--- src/rtl/mul_sequencer_if.sv ---
// Handshake and operand/result bundle for the shift-add multiply sequencer.
interface mul_sequencer_if #(
  parameter int WORD_WIDTH = 8
);
  logic                      start_i;
  logic                      abort_i;
  logic [WORD_WIDTH-1:0]     a_i;
  logic [WORD_WIDTH-1:0]     b_i;
  logic                      ready_o;
  logic                      done_o;
  logic [2*WORD_WIDTH-1:0]   product_o;

  modport master (
    output start_i, abort_i, a_i, b_i,
    input  ready_o, done_o, product_o
  );

  modport slave (
    input  start_i, abort_i, a_i, b_i,
    output ready_o, done_o, product_o
  );
endinterface

--- src/rtl/mul_sequencer.sv ---
// Radix-2 shift-add unsigned multiplier: one partial product per RUN cycle,
// fixed W-cycle run, result held in product_o until the next completion.
module mul_sequencer #(
  parameter int WORD_WIDTH = 8
) (
  input  logic          clk_i,
  input  logic          rst_i,
  mul_sequencer_if.slave bus
);
  localparam int W  = WORD_WIDTH;
  localparam int CW = $clog2(W + 1);
  localparam logic [CW-1:0] LAST = CW'(W - 1);

  typedef enum logic [1:0] {IDLE, RUN, DONE} state_t;

  state_t          state;
  state_t          state_next;
  logic [W-1:0]    mcand;
  logic [W-1:0]    mult;
  logic [W-1:0]    acc;
  logic            carry;
  logic [CW-1:0]   count;
  logic [2*W-1:0]  product;

  logic [W:0]      sum;
  logic [W-1:0]    acc_shift;
  logic [W-1:0]    mult_shift;
  logic            last_edge;

  // One add-and-shift step; the low bit of the sum falls into the multiplier.
  always_comb begin
    sum        = {carry, acc} + (mult[0] ? {1'b0, mcand} : '0);
    acc_shift  = sum[W:1];
    mult_shift = {sum[0], mult[W-1:1]};
    last_edge  = (count == LAST);
  end

  always_ff @(posedge clk_i or posedge rst_i) begin
    if (rst_i) begin
      state <= IDLE;
    end else begin
      state <= state_next;
    end
  end

  always_comb begin
    state_next = state;
    case (state)
      IDLE: if (bus.start_i) state_next = RUN;
      RUN: begin
        if (bus.abort_i)     state_next = IDLE;
        else if (last_edge)  state_next = DONE;
      end
      DONE:    state_next = IDLE;
      default: state_next = IDLE;
    endcase
  end

  // Abort freezes the datapath; a fresh accept reloads everything anyway.
  always_ff @(posedge clk_i or posedge rst_i) begin
    if (rst_i) begin
      mcand   <= '0;
      mult    <= '0;
      acc     <= '0;
      carry   <= 1'b0;
      count   <= '0;
      product <= '0;
    end else begin
      case (state)
        IDLE: begin
          if (bus.start_i) begin
            mcand <= bus.a_i;
            mult  <= bus.b_i;
            acc   <= '0;
            carry <= 1'b0;
            count <= '0;
          end
        end
        RUN: begin
          if (!bus.abort_i) begin
            acc   <= acc_shift;
            mult  <= mult_shift;
            carry <= 1'b0;
            count <= count + CW'(1);
            if (last_edge) product <= {acc_shift, mult_shift};
          end
        end
        default: ;
      endcase
    end
  end

  assign bus.ready_o   = (state == IDLE);
  assign bus.done_o    = (state == DONE);
  assign bus.product_o = product;
endmodule

--- src/flat_wrapper.sv ---
// flat-port wrapper written by rule: the top's interface ports become plain ports
module mul_sequencer_flat 
#(
  parameter int WORD_WIDTH = 8
)
  (clk_i, rst_i, bus_start_i, bus_abort_i, bus_a_i, bus_b_i, bus_ready_o, bus_done_o, bus_product_o);
  mul_sequencer_if #(.WORD_WIDTH(WORD_WIDTH)) bus_i ();
  input  logic clk_i;
  input  logic rst_i;
  input wire logic [$bits(bus_i.start_i)-1:0] bus_start_i;
  input wire logic [$bits(bus_i.abort_i)-1:0] bus_abort_i;
  input wire logic [$bits(bus_i.a_i)-1:0] bus_a_i;
  input wire logic [$bits(bus_i.b_i)-1:0] bus_b_i;
  output wire logic [$bits(bus_i.ready_o)-1:0] bus_ready_o;
  output wire logic [$bits(bus_i.done_o)-1:0] bus_done_o;
  output wire logic [$bits(bus_i.product_o)-1:0] bus_product_o;
  assign bus_i.start_i = bus_start_i;
  assign bus_i.abort_i = bus_abort_i;
  assign bus_i.a_i = bus_a_i;
  assign bus_i.b_i = bus_b_i;
  assign bus_ready_o = bus_i.ready_o;
  assign bus_done_o = bus_i.done_o;
  assign bus_product_o = bus_i.product_o;
  mul_sequencer #(.WORD_WIDTH(WORD_WIDTH)) u_core (.clk_i(clk_i), .rst_i(rst_i), .bus(bus_i));
endmodule
--- config.mk ---
export PLATFORM = ihp-sg13g2
export DESIGN_NAME = mul_sequencer_flat
export DESIGN_NICKNAME = d
export VERILOG_FILES = /design/src/rtl/mul_sequencer_if.sv /design/src/rtl/mul_sequencer.sv /design/src/flat_wrapper.sv
export SDC_FILE = /design/constraint.sdc
export NUM_CORES = 1
export LEC_CHECK = 0
export ABC_AREA = 1
export BUFFER_PORTS_ARGS = -buffer_cell sg13g2_buf_2
export CELL_PAD_IN_SITES_DETAIL_PLACEMENT = 0
export CELL_PAD_IN_SITES_GLOBAL_PLACEMENT = 1
export CORE_MARGIN = 20
export CORE_UTILIZATION = 25
export DETAILED_ROUTE_END_ITERATION = 8
export GPL_TIMING_DRIVEN = 0
export HOLD_SLACK_MARGIN = 0.15
export PLACE_DENSITY_LB_ADDON = 0.1
export SETUP_SLACK_MARGIN = 0.5
export SLEW_MARGIN = 15
export SYNTH_ARGS = -nofsm -noshare
export SYNTH_HDL_FRONTEND = slang
export SYNTH_SLANG_ARGS = --single-unit
--- constraint.sdc ---
create_clock -name clk_i -period 2.1 [get_ports clk_i]
set_clock_uncertainty 0.1 [all_clocks]
set_input_delay 0.525 -clock clk_i [delete_from_list [all_inputs] [get_ports clk_i]]
set_output_delay 0.525 -clock clk_i [all_outputs]
set_load 0.01 [all_outputs]
==> Word level (Yosys, flattened, before mapping) <==
Index checks and enable logic that the tools add are counted.
{ "word_totals": {"ff_bits": 47, "input_bits": 20, "output_inout_bits": 18, "word_cells": 39} }
{ "classes": {"add_sub_neg": 2, "n_eq_ne": 6, "mux": 17, "bitwise_logic": 1, "reduce_logical": 6} }
{ "op_table": {"columns": ["operator", "count"], "rows": [
  ["8-bit 2-to-1 mux", 5],
  ["8-bit one-hot mux with 2 select lines", 2],
  ["9-bit adder", 1],
  ["4-bit 2-to-1 mux", 2],
  ["4-bit one-hot mux with 2 select lines", 1],
  ["2-bit 2-to-1 mux", 3],
  ["3-bit AND reduction", 2],
  ["4-bit by 1-bit adder with 4-bit output (second input constant)", 1],
  ["4-bit by 3-bit == test with 1-bit output (second input constant)", 1],
  ["2-bit != test (second input constant)", 2],
  ["2-bit one-hot mux with 2 select lines", 1],
  ["2-bit AND reduction", 2],
  ["3-bit by 2-bit != test with 1-bit output (second input constant)", 1],
  ["2-bit by 1-bit == test with 1-bit output (second input constant)", 1],
  ["2-bit == test (second input constant)", 1],
  ["2-bit logical NOT", 1],
  ["1-bit 2-to-1 mux", 2],
  ["1-bit one-hot mux with 2 select lines", 1],
  ["2-bit nonzero test", 1],
  ["1-bit inverter", 1]
]} }

==> Longest topological paths before layout <==
Gate-level depths: netlist of the first run.
{ "logic_depth": {"word_depth": 4, "mapped_depth": 17, "mapped_depth_nobuf": 16} }

==> Least setup slack after synthesis of the first run <==
Ideal clock, no wire load.
{ "synth_path": {"kind": "register -> register", "start": "register u_core.mult[0]", "end": "register u_core.acc[7]", "setup_time_ns": 0.117, "arrival_time_ns": 1.183, "setup_slack_ns": 0.700, "path_stages_with_launch": 18, "n_path_buf": 1, "period_less_slack_ns": 1.400, "cell_sequence": "dfrbpq_1 buf_8 nand3_1 o21ai_1 nand2_1 nand2_2 nand2_2 nand2_2 nand2_2 nand2_2 nand2_2 nand2_2 nand2_2 nand2_2 nand2_2 nand2_2 nand2_2 nand2_2"} }
{ "synth_between": {"elab_chain_cells": 4} }
{ "synth_rtl": {"columns": ["element", "line_no", "source"], "rows": [
  ["from (decl)", "mul_sequencer.sv:19", "logic [W-1:0] mult;"],
  ["from (signal assigned)", "mul_sequencer.sv:73", "mult <= bus.b_i;"],
  ["from (signal assigned)", "mul_sequencer.sv:82", "mult <= mult_shift;"],
  ["8-bit 2-to-1 mux", "mul_sequencer.sv:32", "sum = {carry, acc} + (mult[0] ? {1'b0, mcand} : '0);"],
  ["9-bit adder", "mul_sequencer.sv:32", null],
  ["8-bit 2-to-1 mux", "mul_sequencer.sv:80", "if (!bus.abort_i) begin"],
  ["8-bit one-hot mux with 2 select lines", "mul_sequencer.sv:69", "case (state)"],
  ["to (signal assigned)", "mul_sequencer.sv:81", "acc <= acc_shift;"],
  ["to (decl)", "mul_sequencer.sv:20", "logic [W-1:0] acc;"]
]} }
No other way between the ends. The select of a mux whose other input is x is not followed.
A chain may end at the register's enable or synchronous reset.

==> Final worst setup path of the first run <==
{ "layout_path": {"start": "register u_core.mult[0]", "end": "register u_core.product[15] (netlist: u_core.bus.product_o[15])"} }
{ "layout_between": {"elab_chain_cells": 2} }
{ "layout_rtl": {"columns": ["element", "line_no", "source"], "rows": [
  ["8-bit 2-to-1 mux", "mul_sequencer.sv:32", null],
  ["9-bit adder", "mul_sequencer.sv:32", null],
  ["to (signal assigned)", "mul_sequencer.sv:85", "if (last_edge) product <= {acc_shift, mult_shift};"],
  ["to (decl)", "mul_sequencer.sv:23", "logic [2*W-1:0] product;"]
]} }
No other way between the ends.

==> flow_metrics.py, run 1 <==
metrics = {
    "layout": {
        "final_area_sq_um": 4570,
        "utilization": 0.302,
        "num_antenna_cells": 0,
        "layout_common_cells": "45 x dfrbpq_1, 40 x nand2_1, 40 x buf_2",
        "fill_cells": 1014,
        "areaGrowthSynthToFinish_pct": 16.7,
        "layout_commonest_cell": "dfrbpq_1",
        "drive_above_1_share": 0.244,
        "nets": 315,
    },
    "detailed_routing": {
        "wl_metal2_um": 4440,
        "vias": 1618,
        "drc": 0,
        "dr_wl_metal3_um": 3850,
        "maxUsedRoutingLayer": "Metal4",
        "routed_wl_um": 8300,
        "wl_metal4_um": 12,
        "via_per_inst": 5.48,
        "ant_nets": 0,
        "wl_per_cell_um": 28.1,
        "drt_pass1_iterations": 2,
        "dr.first_iter.drc_count": 43,
    },
    "status": {
        "status": "complete, no violations",
    },
    "power": {
        "internal-power_mw": 2.13,
        "p_switching_mw": 0.739,
        "swShare": 0.258,
        "seqPwrFrac": 0.603,
        "power.density_nw_per_um2": 628,
        "leakagePower_nw": 679,
        "p_clk_frac": 0.126,
        "p_comb_frac": 0.271,
        "peakVddDrop_mv": 4.35,
    },
    "timing": {
        "setup_slack_ns": 0.601,
        "min_period_over_period": 0.714,
        "setup_violations": 0,
        "fin_crit_ns": 1.50,
        "maxSlewViolCount": 0,
        "rsz0062_at_grt": "yes",
        "timing.hold.ws_ns": 0.190,
        "hold_viol_final": 0,
        "fmax_mhz": 667,
        "worst_pin_slew_ns": 0.329,
        "relSlewSlack": 0.869,
        "drv_fanout": 0,
    },
    "worst_setup_path": {
        "required_ns": 2.12,
        "cp-end-kind": "flip-flop",
        "crit_type": "flip-flop to flip-flop",
        "startpoint_type": "flip-flop",
        "worstPathMaxFanout": 5,
        "worstPathArrival_ns": 1.52,
    },
    "grt": {
        "grt_max_degree": 9,
        "antenna_found_initial": 0,
        "grt_pass1_wl_um": 12400,
        "grtUsageTotal": 0.0440,
        "grt_pass1_vias": 1798,
        "grt-ovfl-total": 0,
    },
    "floorplanning": {
        "core_sq_um": 15100,
        "dieArea_sq_um": 27300,
        "taps": 0,
        "num_rows": 32,
        "start_util": 0.259,
        "io_pins": 38,
        "die_y_um": 165,
        "die_w_um": 165,
    },
    "clocking": {
        "path_clk_slew_ns": 0.05,
        "clock_latency_ns": 0.24,
        "numClockSinks": 46,
        "clockBufferDepth": 2,
        "htreeDepth": 3,
        "cts_tree": "done",
        "cts-buffers-inserted": 9,
        "cts_root_buffer": "buf_4",
    },
    "synth": {
        "syn_avg_cell_area_sq_um": 17.2,
        "syn_inst": 227,
        "syn_area_sq_um": 3910,
        "synth_warnings": 1,
        "seq_area_frac_synth": 0.576,
        "synth.net_count": 247,
        "yosysUniqueCellTypes": 19,
        "synth-seq-cells": 46,
    },
    "flow_run": {
        "maxCapViolCount": 0,
    },
    "placed_design": {
        "dp_hpwl_um": 6240,
        "placed_area_sq_um": 4360,
        "place_ws_ns": -0.0348,
        "gp_congestion": 0.482,
        "io_buffer_count": 37,
    },
    "hold_path": {
        "hp-class": "flip-flop to flip-flop",
    },
}
==> kinds of logic after synthesis <==
kind of cell / after synthesis / synth area share
compound gates: 45 / 0.105
xor+xnor: 7 / 0.0260
simple gates: 83 / 0.178
mux: 13 / 0.0603
buf+inv: 33 / 0.0547
flops: 46 / 0.576
==> final timing paths <==
path                                         startpoint                        to  slack (ns)  cells after the start
worst max-delay path                     u_core.mult[0]  u_core.bus.product_o[15]        0.60                     18
max in group asynchronous                         rst_i  u_core.bus.product_o[12]        0.91                      4
min in group asynchronous                         rst_i            u_core.mult[0]        0.60                      3
worst min register to register  u_core.bus.product_o[0]   u_core.bus.product_o[0]        0.19                      2
worst max register to register           u_core.mult[0]  u_core.bus.product_o[15]        0.60                     18
worst min-delay path            u_core.bus.product_o[0]   u_core.bus.product_o[0]        0.19                      2
==> sequential cells by signal, indices dropped and copies added, names as in the netlist <==
register              cells
u_core.count              4
u_core.acc                8
u_core.mult               8
u_core.mcand              8
u_core.state              2
u_core.bus.product_o     16
==> timing repair <==
action / 4_1_cts / 5_1_grt
endpoints found under the setup margin: 30 / 13
gates resized for setup: 5 / 4
pin swaps: 0 / 2
hold buffers: 0 / 0
hold endpoints to repair: 0 / 0
setup buffers: 1 / 4
==> metal layers <==
metal	GRT usage	vias to the layer above
Metal1	-	905
Metal3	0.0739	2
Metal4	0	0
Metal2	0.105	711
Metal5	0	-
==> synthesized netlist by cell type (all sizes together) <==
master	instances	share of area
a21oi	14	0.032
a22oi	1	0.0028
buf	8	0.020
dfrbpq	46	0.58
inv	25	0.035
mux2	13	0.060
nand2	56	0.12
nand2b	2	0.0046
nand3	11	0.026
nor2	7	0.014
nor2b	6	0.014
nor3	1	0.0023
o21ai	30	0.070
xnor2	3	0.011
xor2	4	0.015
==> power groups by stage <==
stage,clock (mW),combinational (mW),sequential (mW)
6_report,0.362,0.778,1.73
5_1_grt,0.415,0.890,1.75
4_1_cts,0.381,0.780,1.73
3_5_place_dp,0,0.771,1.74
3_3_place_gp,0,0.750,1.74
2_1_floorplan,0,0.509,1.74
==> area by class of cell <==
class | count | area [sq um] | area share
plain buffers | 8 | 78.0 | 0.0171
clock buffers | 9 | 131 | 0.0286
clock inverters | 2 | 10.9 | 0.00238
inverters | 25 | 138 | 0.0302
multi-input cells | 148 | 1450 | 0.317
flip-flops and latches | 46 | 2260 | 0.494
repair buffers | 57 | 504 | 0.110
==> worst max-delay path: stages (launching register included) <==
cell,delay (ns)
dfrbpq_2,0.19
buf_8,0.07
buf_1,0.09
nand3_1,0.07
nor2b_1,0.15
nand2_1,0.08
nand2_2,0.04
nand2_2,0.05
nand2_2,0.04
nand2_2,0.05
nand2_2,0.04
nand2_2,0.05
nand2_2,0.04
nand2_2,0.06
nand2_2,0.04
nand2_2,0.07
nand2_2,0.05
nand2_2,0.05
nand2_2,0.03
==> stage by stage <==
stage / std cells / power, mW / TNS (ns)
4_1_cts: 291 / 2.89 / 0
3_3_place_gp: 264 / 2.49 / 0
2_1_floorplan: 227 / 2.25 / 0
6_report: 295 / 2.87 / 0
5_1_grt: 295 / 3.06 / 0
3_5_place_dp: 279 / 2.51 / -0.0585
Power figures use the tool's default switching activity.
==> run 2: changes to the inputs <==
==> constraint.sdc (replaced) <==
create_clock -name clk_i -period 1.45 [get_ports clk_i]
set_clock_uncertainty 0.1 [all_clocks]
set_input_delay 0.3625 -clock clk_i [delete_from_list [all_inputs] [get_ports clk_i]]
set_output_delay 0.3625 -clock clk_i [all_outputs]
set_load 0.01 [all_outputs]
==> run 2 against run 1 <==
Sequential cell count unchanged. Critical endpoint is now u_core.acc[7]. Via count increased by 13%. Largest cell class unchanged. Largest power group unchanged. Non-clock buffer count up 65.
==> flow_metrics.py, run 2 (same netlist as run 1, synthesis figures left out) <==
metrics = {
    "status": {
        "status": "complete, no violations",
    },
    "clocking": {
        "clock_latency_ns": 0.23,
        "cts_tree": "done",
        "clockBufferDepth": 2,
        "path_clk_slew_ns": 0.05,
        "cts-buffers-inserted": 9,
        "htreeDepth": 3,
        "cts_hold_buffers": 0,
        "numClockSinks": 46,
        "cts_root_buffer": "buf_4",
    },
    "timing": {
        "drv_fanout": 0,
        "setup_violations": 0,
        "fin_tns_setup_ns": 0,
        "min_period_over_period": 0.984,
        "fin_crit_ns": 1.43,
        "relSlewSlack": 0.923,
        "rsz0062_at_grt": "yes",
        "maxSlewViolCount": 0,
        "hold_viol_final": 0,
        "worst_pin_slew_ns": 0.192,
        "fmax_mhz": 701,
        "setup_slack_ns": 0.0238,
    },
    "worst_setup_path": {
        "cp_top_family": "simple AND/OR/NAND/NOR gates",
        "r2r-start": "u_core.mult[0]",
        "cp-end-kind": "flip-flop",
        "crit_buf_inv": 3,
        "crit_type": "flip-flop to flip-flop",
        "crit_start": "u_core.mult[0]",
        "path_cells": "buf_8 > buf_1 > buf_2 > a21oi_1 > nor2b_1 > nand2_2 > nand2_2 > nand2_2 > nand2_2 > nand2_2 > nand2_2 > nand2_2 > nand2_2 > nand2_2 > nand2_2",
        "worstPathArrival_ns": 1.44,
        "rrSetupSlack_ns": 0.02,
        "r2r.worst_path.cells": 15,
        "required_ns": 1.47,
        "cpMostUsedCell": "nand2_2",
        "worstPathMaxFanout": 8,
        "cp_slowest_cell": "dfrbpq_1",
        "rr_endpoint": "u_core.acc[7]",
        "crit_path_max_incr_delay_ns": 0.19,
        "startpoint_type": "flip-flop",
    },
    "detailed_routing": {
        "ant_nets": 0,
        "via_per_inst": 5.08,
        "vias": 1828,
        "wl_per_cell_um": 24.8,
        "dr.first_iter.drc_count": 46,
        "drt_pass1_iterations": 4,
        "routed_wl_um": 8930,
        "drc": 0,
    },
    "grt": {
        "grt_pass1_wl_um": 13600,
        "grt-ovfl-total": 0,
        "grt_pass1_vias": 2026,
        "grt_max_degree": 9,
        "grtUsageTotal": 0.0466,
        "antenna_found_initial": 0,
    },
    "layout": {
        "areaGrowthSynthToFinish_pct": 47.8,
        "largest_reg_flops": 16,
        "nets": 380,
        "layout_common_cells": "55 x buf_1, 49 x buf_2, 41 x dfrbpq_1",
        "num_antenna_cells": 0,
        "drive_above_1_share": 0.367,
        "layout_commonest_cell": "buf_1",
        "final_area_sq_um": 5780,
    },
    "placed_design": {
        "gp_congestion": 0.479,
        "placed_area_sq_um": 4450,
        "dp_hpwl_um": 6090,
        "io_buffer_count": 37,
        "place_ws_ns": -0.473,
    },
    "hold_path": {
        "hp-class": "flip-flop to flip-flop",
        "hold_path_startpoint": "u_core.bus.product_o[5]",
        "whs_endpoint": "u_core.bus.product_o[5]",
        "hold_depth": 2,
    },
    "floorplanning": {
        "die_w_um": 165,
        "dieArea_sq_um": 27300,
        "taps": 0,
        "die_y_um": 165,
        "core_sq_um": 15100,
        "start_util": 0.259,
        "num_rows": 32,
        "io_pins": 38,
    },
    "power": {
        "peakVddDrop_mv": 17.3,
        "leakagePower_nw": 620,
        "p_total_mw": 4.71,
        "power.density_nw_per_um2": 815,
    },
    "flow_run": {
        "maxCapViolCount": 0,
    },
}
-- run 2: cell types whose count changed in the layout (fill, tap and decap cells not counted), moves of 7 or more --
cell,previous run,this run
buf_8,1,16
buf_1,21,55
buf_16,0,10
buf_2,40,49
inv_1,26,19
-- run 2: cell type report --
cell class / count / area (sq um)
Buffer: 8 / 238
Inverter: 25 / 176
Clock buffer: 9 / 131
Clock inverter: 2 / 10.9
Multi-Input combinational cell: 148 / 1530
Fill cell: 984 / 9310
Sequential cell: 46 / 2260
Timing Repair Buffer: 122 / 1440
-- run 2: timing repair --
| item | 4_1_cts | 5_1_grt |
|---|---|---|
| gates cloned | 0 | 0 |
| pin swaps | 14 | 10 |
| endpoints found under the hold margin | 0 | 0 |
| endpoints found under the setup margin | 78 | 80 |
| setup buffers | 62 | 7 |
| gates resized for setup | 68 | 30 |
-- run 2: power breakdown --
part | internal [mW] | total, mW | switching, mW
Clock | 0.233 | 0.524 | 0.291
Sequential | 2.36 | 2.51 | 0.149
Combinational | 0.903 | 1.68 | 0.777
Total | 3.49 | 4.71 | 1.22
-- run 2: worst max-delay path by stage --
stage	endpoint	slack, ns	cells after the start
floorplan	u_core.acc[7]	0.07	17
global placement	u_core.acc[7]	-0.08	17
detailed placement	u_core.mult[2]	-0.47	10
CTS	u_core.bus.product_o[15]	0.01	17
global route	u_core.acc[7]	-0.11	17
finish	u_core.acc[7]	0.02	15
-- run 2: through the flow --
stage | hold slack, ns | instances | util
floorplan | 0.175 | 227 | -
global placement | 0.180 | 264 | 0.287
detailed placement | 0.182 | 280 | 0.295
CTS | 0.200 | 353 | 0.364
global route | 0.191 | 360 | 0.383
finish | 0.202 | 360 | 0.383
-- run 2: worst reg2reg max path: stages, from the launching register on --
cell and delay [ns]:
dfrbpq_1 0.19, buf_8 0.08, buf_1 0.09, buf_2 0.13
a21oi_1 0.09, nor2b_1 0.12, nand2_2 0.08, nand2_2 0.04
nand2_2 0.05, nand2_2 0.05, nand2_2 0.06, nand2_2 0.04
nand2_2 0.06, nand2_2 0.05, nand2_2 0.05, nand2_2 0.03
-- run 2: per-layer routing --
metal	wire length, um	track usage
Metal2	4810	0.114
Metal3	3970	0.0761
Metal4	123	0
Metal5	24	0
